## src/rtl/mem_access_ctrl.sv

```systemverilog
// mem_access_ctrl: MAR/MDR register pair plus a four-state memory access
// sequencer (IDLE -> SETUP -> WAIT -> DONE) with a fixed number of wait states.
// Optional feature macro: MEM_ACCESS_READY_EN adds a mem_ready_i handshake
// that holds the sequencer in WAIT until the memory signals ready.
module mem_access_ctrl #(
  parameter int unsigned WAIT_CYCLES = 2
) (
  input  logic        clk_i,
  input  logic        reset_i,
  input  logic [15:0] bus_data_i,
  input  logic        ld_mar_i,
  input  logic        ld_mdr_i,
  input  logic        mio_en_i,
  input  logic        mem_req_i,
  input  logic        mem_we_i,
  input  logic [15:0] mem_rdata_i,
`ifdef MEM_ACCESS_READY_EN
  input  logic        mem_ready_i,
`endif
  output logic [15:0] mem_addr_o,
  output logic [15:0] mem_wdata_o,
  output logic        mem_rd_o,
  output logic        mem_wr_o,
  output logic [15:0] mar_o,
  output logic [15:0] mdr_o,
  output logic        busy_o,
  output logic        done_o
);

  typedef enum logic [1:0] {
    S_IDLE,
    S_SETUP,
    S_WAIT,
    S_DONE
  } state_e;

  // The counter holds the number of WAIT cycles still to come after the
  // current one, so WAIT exits when it reads zero.
  localparam logic [3:0] CNT_LOAD = (WAIT_CYCLES == 0) ? 4'd0 : 4'(WAIT_CYCLES - 1);

  state_e      state_q, state_d;
  logic [15:0] mar_q, mar_d;
  logic [15:0] mdr_q, mdr_d;
  logic        op_q, op_d;
  logic [3:0]  cnt_q, cnt_d;

  // Next-state logic: register loads only in IDLE, sequencing through the access,
  // and read-data capture on the way out of DONE.
  always_comb begin
    state_d = state_q;
    mar_d   = mar_q;
    mdr_d   = mdr_q;
    op_d    = op_q;
    cnt_d   = cnt_q;
    unique case (state_q)
      S_IDLE: begin
        if (ld_mar_i) mar_d = bus_data_i;
        if (ld_mdr_i) mdr_d = mio_en_i ? mem_rdata_i : bus_data_i;
        if (mem_req_i) begin
          op_d    = mem_we_i;
          state_d = S_SETUP;
        end
      end
      S_SETUP: begin
        cnt_d = CNT_LOAD;
`ifdef MEM_ACCESS_READY_EN
        state_d = S_WAIT;
`else
        state_d = (WAIT_CYCLES == 0) ? S_DONE : S_WAIT;
`endif
      end
      S_WAIT: begin
        if (cnt_q != 4'd0) begin
          cnt_d = cnt_q - 4'd1;
        end
`ifdef MEM_ACCESS_READY_EN
        else if (mem_ready_i) begin
          state_d = S_DONE;
        end
`else
        else begin
          state_d = S_DONE;
        end
`endif
      end
      S_DONE: begin
        if (!op_q) mdr_d = mem_rdata_i;
        state_d = S_IDLE;
      end
      default: state_d = S_IDLE;
    endcase
  end

  // State and datapath registers; reset overrides every load and request.
  always_ff @(posedge clk_i) begin
    if (reset_i) begin
      state_q <= S_IDLE;
      mar_q   <= 16'h0000;
      mdr_q   <= 16'h0000;
      op_q    <= 1'b0;
      cnt_q   <= 4'd0;
    end else begin
      state_q <= state_d;
      mar_q   <= mar_d;
      mdr_q   <= mdr_d;
      op_q    <= op_d;
      cnt_q   <= cnt_d;
    end
  end

  assign busy_o      = (state_q != S_IDLE);
  assign done_o      = (state_q == S_DONE);
  assign mem_rd_o    = busy_o & ~op_q;
  assign mem_wr_o    = busy_o & op_q;
  assign mar_o       = mar_q;
  assign mdr_o       = mdr_q;
  assign mem_addr_o  = mar_q;
  assign mem_wdata_o = mdr_q;

endmodule
```

## config.mk

```make
export PLATFORM = ihp-sg13g2
export DESIGN_NAME = mem_access_ctrl
export DESIGN_NICKNAME = d
export VERILOG_FILES = /design/src/rtl/mem_access_ctrl.sv
export SDC_FILE = /design/constraint.sdc
export NUM_CORES = 1
export LEC_CHECK = 0
export BUFFER_PORTS_ARGS = -buffer_cell sg13g2_buf_4
export CAP_MARGIN = 20
export CELL_PAD_IN_SITES_DETAIL_PLACEMENT = 0
export CELL_PAD_IN_SITES_GLOBAL_PLACEMENT = 1
export CORE_MARGIN = 25
export CORE_UTILIZATION = 32
export DETAILED_ROUTE_END_ITERATION = 16
export HOLD_SLACK_MARGIN = 0.1
export PLACE_DENSITY = 0.77
export SYNTH_ARGS = -nofsm -noshare
export SYNTH_HDL_FRONTEND = slang
export SYNTH_SLANG_ARGS = --single-unit
```

## constraint.sdc

```tcl
create_clock -name clk_i -period 1 [get_ports clk_i]
set_clock_uncertainty 0.05 [all_clocks]
set_input_delay 0.15 -clock clk_i [delete_from_list [all_inputs] [get_ports clk_i]]
set_output_delay 0.15 -clock clk_i [all_outputs]
set_load 0.02 [all_outputs]
```

==> results.yml, run 1 <==
critical_path:
  reg2reg_from: "state_q[1]"
  worst_setup_path_start_kind: "flop"
  r2r_end: "mdr_o[9]"
  setup.worst_path.class: "reg -> reg"
  crit_arrival_ps: 1050
  worstPathRequired_ps: 1030
  critical_path.max_fanout: 6
  end_kind: "flop"
  r2r_setup_slack_ps: -20
  r2r_cells: 6
synthesis:
  yosys.area_share.simple_pct: 17.4
  dominantRegCellSynth: "dfrbpq_1"
  synth_area_um2: 3750
  post_synth_main_area_contributors: "dfrbpq_1 (51%), a21oi_1 (9.2%), buf_1 (7.4%)"
  synth_top_area_share_pct: 50.9
  syn_inst: 243
  ys_seq_area_share_pct: 50.9
  synth-seq-cells: 39
  yosysTopAreaCell: "dfrbpq_1"
  ys_warn_count: 1
  ys_types: 26
  synth_most_common_cell: "dfrbpq_1"
  synth_mux_area_share_pct: 0.484
  synth_comb_area_leader: "simple AND/OR/NAND/NOR gates"
  synthTopCellsByCount: "dfrbpq_1 (39), a21oi_1 (38), buf_1 (38)"
  yosys.area_share.xor_xnor_pct: 0
  synth_compound_area_share_pct: 16.4
  syn_avg_cell_area_um2: 15.4
hold_path:
  min_to: "mdr_o[15]"
  holdPathStages: 4
  holdCritPathClass: "in -> reg"
  worstHoldStart: "mem_rdata_i[15]"
detailed_routing:
  drtIter0Drc: 100
  drt-vias-per-instance: 5.00
  finalWirelength_um: 11000
  metal2_length_um: 5780
  routedWlPerCell_um: 25.9
  ant_nets: 0
  metal3WireLength_um: 5100
  via_count: 2129
  route.metal4.wl_um: 165
  route.detailed.drc: 0
  dr.pass1.iters: 4
global_route:
  track_usage_pct: 5.80
  antenna_found_initial: 0
  grt_max_degree: 9
  grt_remaining_overflow: 0
  grt_pass1_wl_um: 15500
  grt_pass1_vias: 2243
sta:
  finalSetupViolations: 2
  rsz0062_at_grt: "true"
  fmax_ghz: 0.983
  period_share_pct: 102
  hold_violations: 0
  slew_violations: 0
  relSlewSlack_pct: 92.6
  finalCriticalPeriod_ps: 1020
  tns_ps: -18.5
  setup_ws_ps: -17.4
  worst_slew_pin_slew_ps: 185
  drv_fanout: 0
die:
  chipHeight_um: 158
  initial_utilization_pct: 33.0
  taps: 0
  dieArea_um2: 25000
  coreArea_um2: 11400
  fp-row-count: 28
  io_pins: 107
  die_x_um: 158
layout:
  multi_input_area_um2: 1430
  final_nets: 466
  diodes: 0
  ff_latch_area_um2: 1920
  fin_cells: 426
  drive_gt1_share_pct: 42.3
  synthToLayoutAreaGrowth_pct: 74.5
  num-fill-cells: 606
  fin_util_pct: 57.5
outcome:
  status: "finished with violations"
  violations: "negative setup slack"
run:
  maxCapViolations: 0
placed_design:
  dpl.hpwl_um: 8630
  post-place-ws_ps: -74.6
  dpl.cell_count: 369
  port_buffers: 106
  routabilityCongestion: 0.555
clock_tree:
  htreeDepth: 3
  tritoncts: "done"
  numCtsBuffers: 9
  cts.sinks: 39
  clock_path_buffers: 2
  cts_root_buf: "buf_4"
  clk_pin_slew_ps: 40
  clk_latency_ps: 230
power:
  p_leak_nw: 367
  power_density_nw_per_um2: 647
  ir_drop_uv: 5470
flip-flops by register name, summed over array words and instances (netlist names):
signal,count
cnt_q,4
mar_o,16
mdr_o,16
state_q,2
op_q,1
placed cells by master, fill, tap and decap left out, types with 2 or more instances in the layout:
cell type      Yosys  layout
a22oi_1            2       2
nand2_2            1      11
nor3_1             2       2
dfrbpq_2           0       3
nor2b_1            4       3
nand3b_1           2       2
nor2_2             1       4
nor2_1             6       3
a21oi_2            1      17
and2_1             4       3
nand2_1           33      23
tiehi              1      39
buf_8              4      12
buf_1             38      18
a21oi_1           38      22
inv_1             19      19
dfrbpq_1          39      36
nor4_1             2       2
dlygate4sd3_1      0      34
a221oi_1          15      15
buf_2              3      11
nand2b_1          19      18
buf_4              3     116
o21ai_1            2       2
per-layer routing:
metal   track usage (%)  vias up  share of wire (%)
Metal1                -     1137                  -
Metal2             14.3      958                 52
Metal3             9.43       34                 46
Metal4                0        0                1.5
Metal5                0        -                  0
power by group:
part           total (mW)  switching, mW  internal, mW
registers            2.36         0.0805          2.28
logic                1.18          0.524         0.655
clock network       0.691          0.358         0.333
worst max-delay path: stages (launching register included):
cell and delay, ps:
dfrbpq_2 200, and2_1 90, a22oi_1 140, buf_8 130
buf_2 80, a21oi_1 40, a221oi_1 150
worst max-delay path by stage:
| stage | cells past startpoint | endpoint | startpoint |
|---|---|---|---|
| floorplan | 6 | mdr_o[10] | state_q[1] |
| CTS | 5 | busy_o | state_q[0] |
| global placement | 5 | mdr_o[4] | state_q[1] |
| global route | 6 | mdr_o[4] | state_q[1] |
| finish | 6 | mdr_o[9] | state_q[1] |
| detailed placement | 5 | mdr_o[1] | state_q[1] |
what timing repair did:
item                       4_1_cts  5_1_grt
setup endpoints to repair       17       34
pin swaps                        3       20
hold buffers                    34        0
setup buffers                    5        9
hold endpoints to repair        36        0
resized for setup                8       53
metrics by stage:
step	cell area [um^2]	hold WS (ps)	power [mW]
2_1_floorplan	4030	206	2.85
3_3_place_gp	5420	253	3.30
3_5_place_dp	5420	251	3.31
4_1_cts	6170	158	4.11
5_1_grt	6540	171	4.41
6_report	6540	182	4.23
cell type report:
cell class | instances | share of cell area (%)
flip-flops and latches | 39 | 29.3
clock inverters | 1 | 0.0832
inverters | 19 | 1.66
multi-input cells | 136 | 21.9
repair buffers | 183 | 40.8
clock buffers | 9 | 2.00
tie cells | 39 | 4.32
cell families (layout without fill, tap and decap cells):
logic type | count (synthesis) | after routing
simple gates | 77 | 77
mux | 1 | 1
other cells | 1 | 39
buf+inv | 67 | 212
compound gates | 58 | 58
flops | 39 | 39
(Power assumes the default switching activity.)
==> inputs of run 2 (changes only) <==
Settings changed: CORE_MARGIN 25 to 20, MAX_ROUTING_LAYER set to Metal4.
==> results.yml, run 2 (same netlist as run 1, synthesis figures left out) <==
outcome:
  status: "finished clean"
detailed_routing:
  routedWlPerCell_um: 24.8
  route.detailed.drc: 0
  drt-vias-per-instance: 4.95
  drtIter0Drc: 105
  via_count: 2069
  ant_nets: 0
  finalWirelength_um: 10400
  dr.pass1.iters: 4
layout:
  fin_util_pct: 56.4
  ff_latch_area_um2: 1910
  drive_gt1_share_pct: 33.7
  num-fill-cells: 603
  final_cell_area_um2: 6210
  diodes: 0
  final_common_cell: "buf_4"
  layout_common_cells: "buf_4 (116), tiehi (39), a21oi_1 (38), dfrbpq_1 (37), dlygate4sd3_1 (34)"
  synthToLayoutAreaGrowth_pct: 65.7
  multi_input_area_um2: 1300
  final_nets: 458
clock_tree:
  htreeDepth: 3
  cts.sinks: 39
  tritoncts: "done"
  numCtsBuffers: 9
  clk_pin_slew_ps: 40
  clock_path_buffers: 2
  clk_latency_ps: 220
  cts_root_buf: "buf_4"
power:
  power.total_mw: 4.09
  power_density_nw_per_um2: 659
  ir_drop_uv: 8480
  p_leak_nw: 357
sta:
  drv_fanout: 0
  finalSetupViolations: 0
  worst_slew_pin_slew_ps: 171
  slew_violations: 0
  rsz0062_at_grt: "true"
  setup_ws_ps: 21.2
  relSlewSlack_pct: 93.2
  hold_violations: 0
  finalCriticalPeriod_ps: 979
  timing.hold.ws_ps: 154
  period_share_pct: 97.9
  fmax_ghz: 1.02
hold_path:
  worstHoldStart: "ld_mar_i"
  holdCritPathClass: "in -> reg"
placed_design:
  post_dp_cell_area_um2: 5430
  port_buffers: 106
  routabilityCongestion: 0.696
  dpl.hpwl_um: 8000
  post-place-ws_ps: -10.0
die:
  initial_utilization_pct: 34.0
  coreArea_um2: 11000
  io_pins: 107
  taps: 0
  die_x_um: 148
  chipHeight_um: 148
  fp-row-count: 27
  dieArea_um2: 22000
critical_path:
  critical_path.max_fanout: 8
  startpoint: "state_q[0]"
  end_kind: "flop"
  worstPathRequired_ps: 1030
  worst_setup_path_start_kind: "flop"
  setup.worst_path.class: "reg -> reg"
  crit_arrival_ps: 1010
  reg2reg_from: "state_q[0]"
global_route:
  grt_pass1_vias: 2185
  track_usage_pct: 8.88
  grt_max_degree: 9
  grt_remaining_overflow: 0
  antenna_found_initial: 0
  grt_pass1_wl_um: 15100
run:
  maxCapViolations: 0
run 2: cell count changes in the layout (fill, tap and decap cells not counted), sizes merged:
cell	change
buf	-8
run 2: repair_timing:
item                                    4_1_cts  5_1_grt
setup buffers                                 0        6
hold buffers                                 34        0
endpoints found under the hold margin        33        0
resized for setup                             3        8
endpoints found under the setup margin       12       28
pin swaps                                     0       10
run 2: layout make-up:
cell class / count / share of cell area, %
tie cells: 39 / 4.56
repair buffers: 175 / 39.7
flip-flops and latches: 39 / 30.8
clock inverters: 1 / 0.0876
multi-input cells: 136 / 20.9
clock buffers: 9 / 2.10
inverters: 19 / 1.75
run 2: final timing paths:
kind / endpoint / slack, ps / depth (start not counted)
min: mar_o[8] / 150 / 4
min reg2reg: mar_o[12] / 270 / 2
max: mdr_o[5] / 20 / 6
max reg2reg: mdr_o[5] / 20 / 6
run 2: per-layer routing:
layer	track usage (%)	routed length, um
Metal5	-	0
Metal4	0	164
Metal3	10.6	4910
Metal2	15.5	5290
run 2: power breakdown:
group	switching (mW)	internal, mW	total [mW]
sequential	0.0799	2.28	2.36
clock	0.348	0.333	0.681
combinational	0.478	0.571	1.05
total	0.907	3.19	4.09
run 2: per-stage QoR:
stage                     setup TNS (ps)  cells
final                                  0    418
after global routing                -193    418
after CTS                              0    412
after detailed placement           -22.5    368
after global placement                 0    368
after floorplan                        0    281
run 2: critical path, cell delays in order, from the launching register on:
cell	delay, ps
dfrbpq_2	210
and2_1	90
a22oi_1	110
buf_8	120
buf_8	80
a21oi_1	30
a221oi_1	150
==> inputs of run 3 (changes only) <==
Settings changed: ABC_AREA set to 1, CORE_MARGIN 20 to unset, CORE_UTILIZATION 32 to 33, PLACE_DENSITY 0.77 to 0.78.
==> results.yml, run 3 <==
detailed_routing:
  route.detailed.drc: 0
  finalWirelength_um: 9110
  drt-vias-per-instance: 4.80
  drtIter0Drc: 107
  routedWlPerCell_um: 22.8
  dr.pass1.iters: 4
  ant_nets: 0
  via_count: 1919
clock_tree:
  clk_pin_slew_ps: 40
  cts_root_buf: "buf_4"
  htreeDepth: 3
  cts.sinks: 39
  numCtsBuffers: 9
  tritoncts: "done"
  clk_latency_ps: 230
  clock_path_buffers: 2
global_route:
  grt_pass1_vias: 2024
  grt_pass1_wl_um: 13800
  use_metal3_pct: 8.98
  track_usage_pct: 8.72
  metal2_usage_pct: 17.1
  grt_remaining_overflow: 0
  grt_max_degree: 9
  grtUsagemetal4_pct: 0
  grt-busiest-layer: "Metal2"
  antenna_found_initial: 0
critical_path:
  worst_setup_path_start_kind: "flop"
  worstPathRequired_ps: 800
  setup.worst_path.class: "reg -> out"
  critical_path.max_fanout: 5
  end_kind: "output port"
  crit_arrival_ps: 790
synthesis:
  synth-seq-cells: 39
  synth_most_common_cell: "o21ai_1"
  syn_avg_cell_area_um2: 15.7
  yosysTopAreaCell: "dfrbpq_1"
  synthTopCellsByCount: "o21ai_1 (50), dfrbpq_1 (39), buf_1 (34)"
  synth_top_area_share_pct: 50.7
  ys_types: 20
  post_synth_main_area_contributors: "dfrbpq_1 (51%), o21ai_1 (12%), buf_1 (6.5%)"
  ys_seq_area_share_pct: 50.7
  synth_area_um2: 3770
  dominantRegCellSynth: "dfrbpq_1"
  ys_warn_count: 1
  syn_inst: 240
layout:
  diodes: 0
  ff_latch_area_um2: 1910
  drive_gt1_share_pct: 38.8
  num-fill-cells: 624
  fin_util_pct: 55.4
  final_common_cell: "buf_4"
  multi_input_area_um2: 1260
  final_nets: 440
  synthToLayoutAreaGrowth_pct: 60.0
  layout_common_cells: "buf_4 (120), o21ai_1 (50), tiehi (39), dfrbpq_1 (37), inv_1 (25)"
  final_cell_area_um2: 6030
die:
  initial_utilization_pct: 34.7
  dieArea_um2: 20100
  die_x_um: 142
  taps: 0
  coreArea_um2: 10900
  fp-row-count: 27
  chipHeight_um: 142
  io_pins: 107
placed_design:
  post_dp_cell_area_um2: 5440
  dpl.hpwl_um: 7360
  routabilityCongestion: 0.666
  port_buffers: 106
power:
  ir_drop_uv: 5740
  power_density_nw_per_um2: 711
  p_leak_nw: 352
sta:
  rsz0062_at_grt: "true"
  hold_violations: 0
  slew_violations: 0
  timing.hold.ws_ps: 103
  tns_ps: 0
  finalCriticalPeriod_ps: 987
  relSlewSlack_pct: 90.4
  fmax_ghz: 1.01
  period_share_pct: 98.7
  finalSetupViolations: 0
  worst_slew_pin_slew_ps: 242
  drv_fanout: 0
run:
  maxCapViolations: 0
hold_path:
  holdCritPathClass: "in -> reg"
outcome:
  status: "finished clean"
==> run 3: worst paths after layout <==
kind / slack [ps] / end / depth (start not counted) / start
setup / recovery: 10 / mem_rd_o / 4 / state_q[0]
hold / removal: 100 / mar_o[13] / 3 / ld_mar_i
hold reg to reg: 240 / cnt_q[3] / 2 / cnt_q[3]
setup reg to reg: 10 / mdr_o[2] / 7 / state_q[0]
==> run 3: what timing repair did <==
action / CTS / global route
hold buffers: 20 / 0
hold endpoints to repair: 23 / 0
setup endpoints to repair: 3 / 30
pin swaps: 0 / 5
setup buffers: 0 / 5
gates resized for setup: 3 / 13
==> run 3: cell type report <==
class	count	area share [%]
clock buffer	9	2.17
clock inverter	1	0.0903
inverter	24	2.17
multi-input combinational	130	20.9
sequential	39	31.7
tie	39	4.69
timing repair buffer	158	38.2
==> run 3: where the power goes <==
part	internal, mW	switching, mW
sequential	2.33	0.0997
combinational	0.623	0.547
clock	0.333	0.359
total	3.28	1.01
==> run 3: critical path, cell delays in order, from the launching register on <==
cell and delay (ps):
dfrbpq_2 210, nor2_2 130, buf_8 120, nor2_2 30, buf_4 80
==> run 3: kinds of logic after synthesis <==
family,count (synthesis),synth area share (%)
XOR/XNOR,2,0.770
flip-flops,39,50.7
buffers and inverters,70,15.9
other,1,0.193
AND/OR/NAND/NOR,40,9.24
AO/OA/AOI/OAI,88,23.2
==> run 3: per-layer routing <==
metal | up-vias | routed length (um)
Metal4 | 0 | 78
Metal2 | 831 | 5500
Metal1 | 1075 | -
Metal3 | 13 | 3530
Metal5 | - | 0
==> run 3: per-stage QoR <==
stage	total power [mW]	setup WS, ps	std cells
6_report	4.29	13.0	400
5_1_grt	4.49	-40.5	400
4_1_cts	4.28	6.96	395
3_5_place_dp	3.52	26.4	365
3_3_place_gp	3.50	50.4	365
2_1_floorplan	3.01	85.0	278
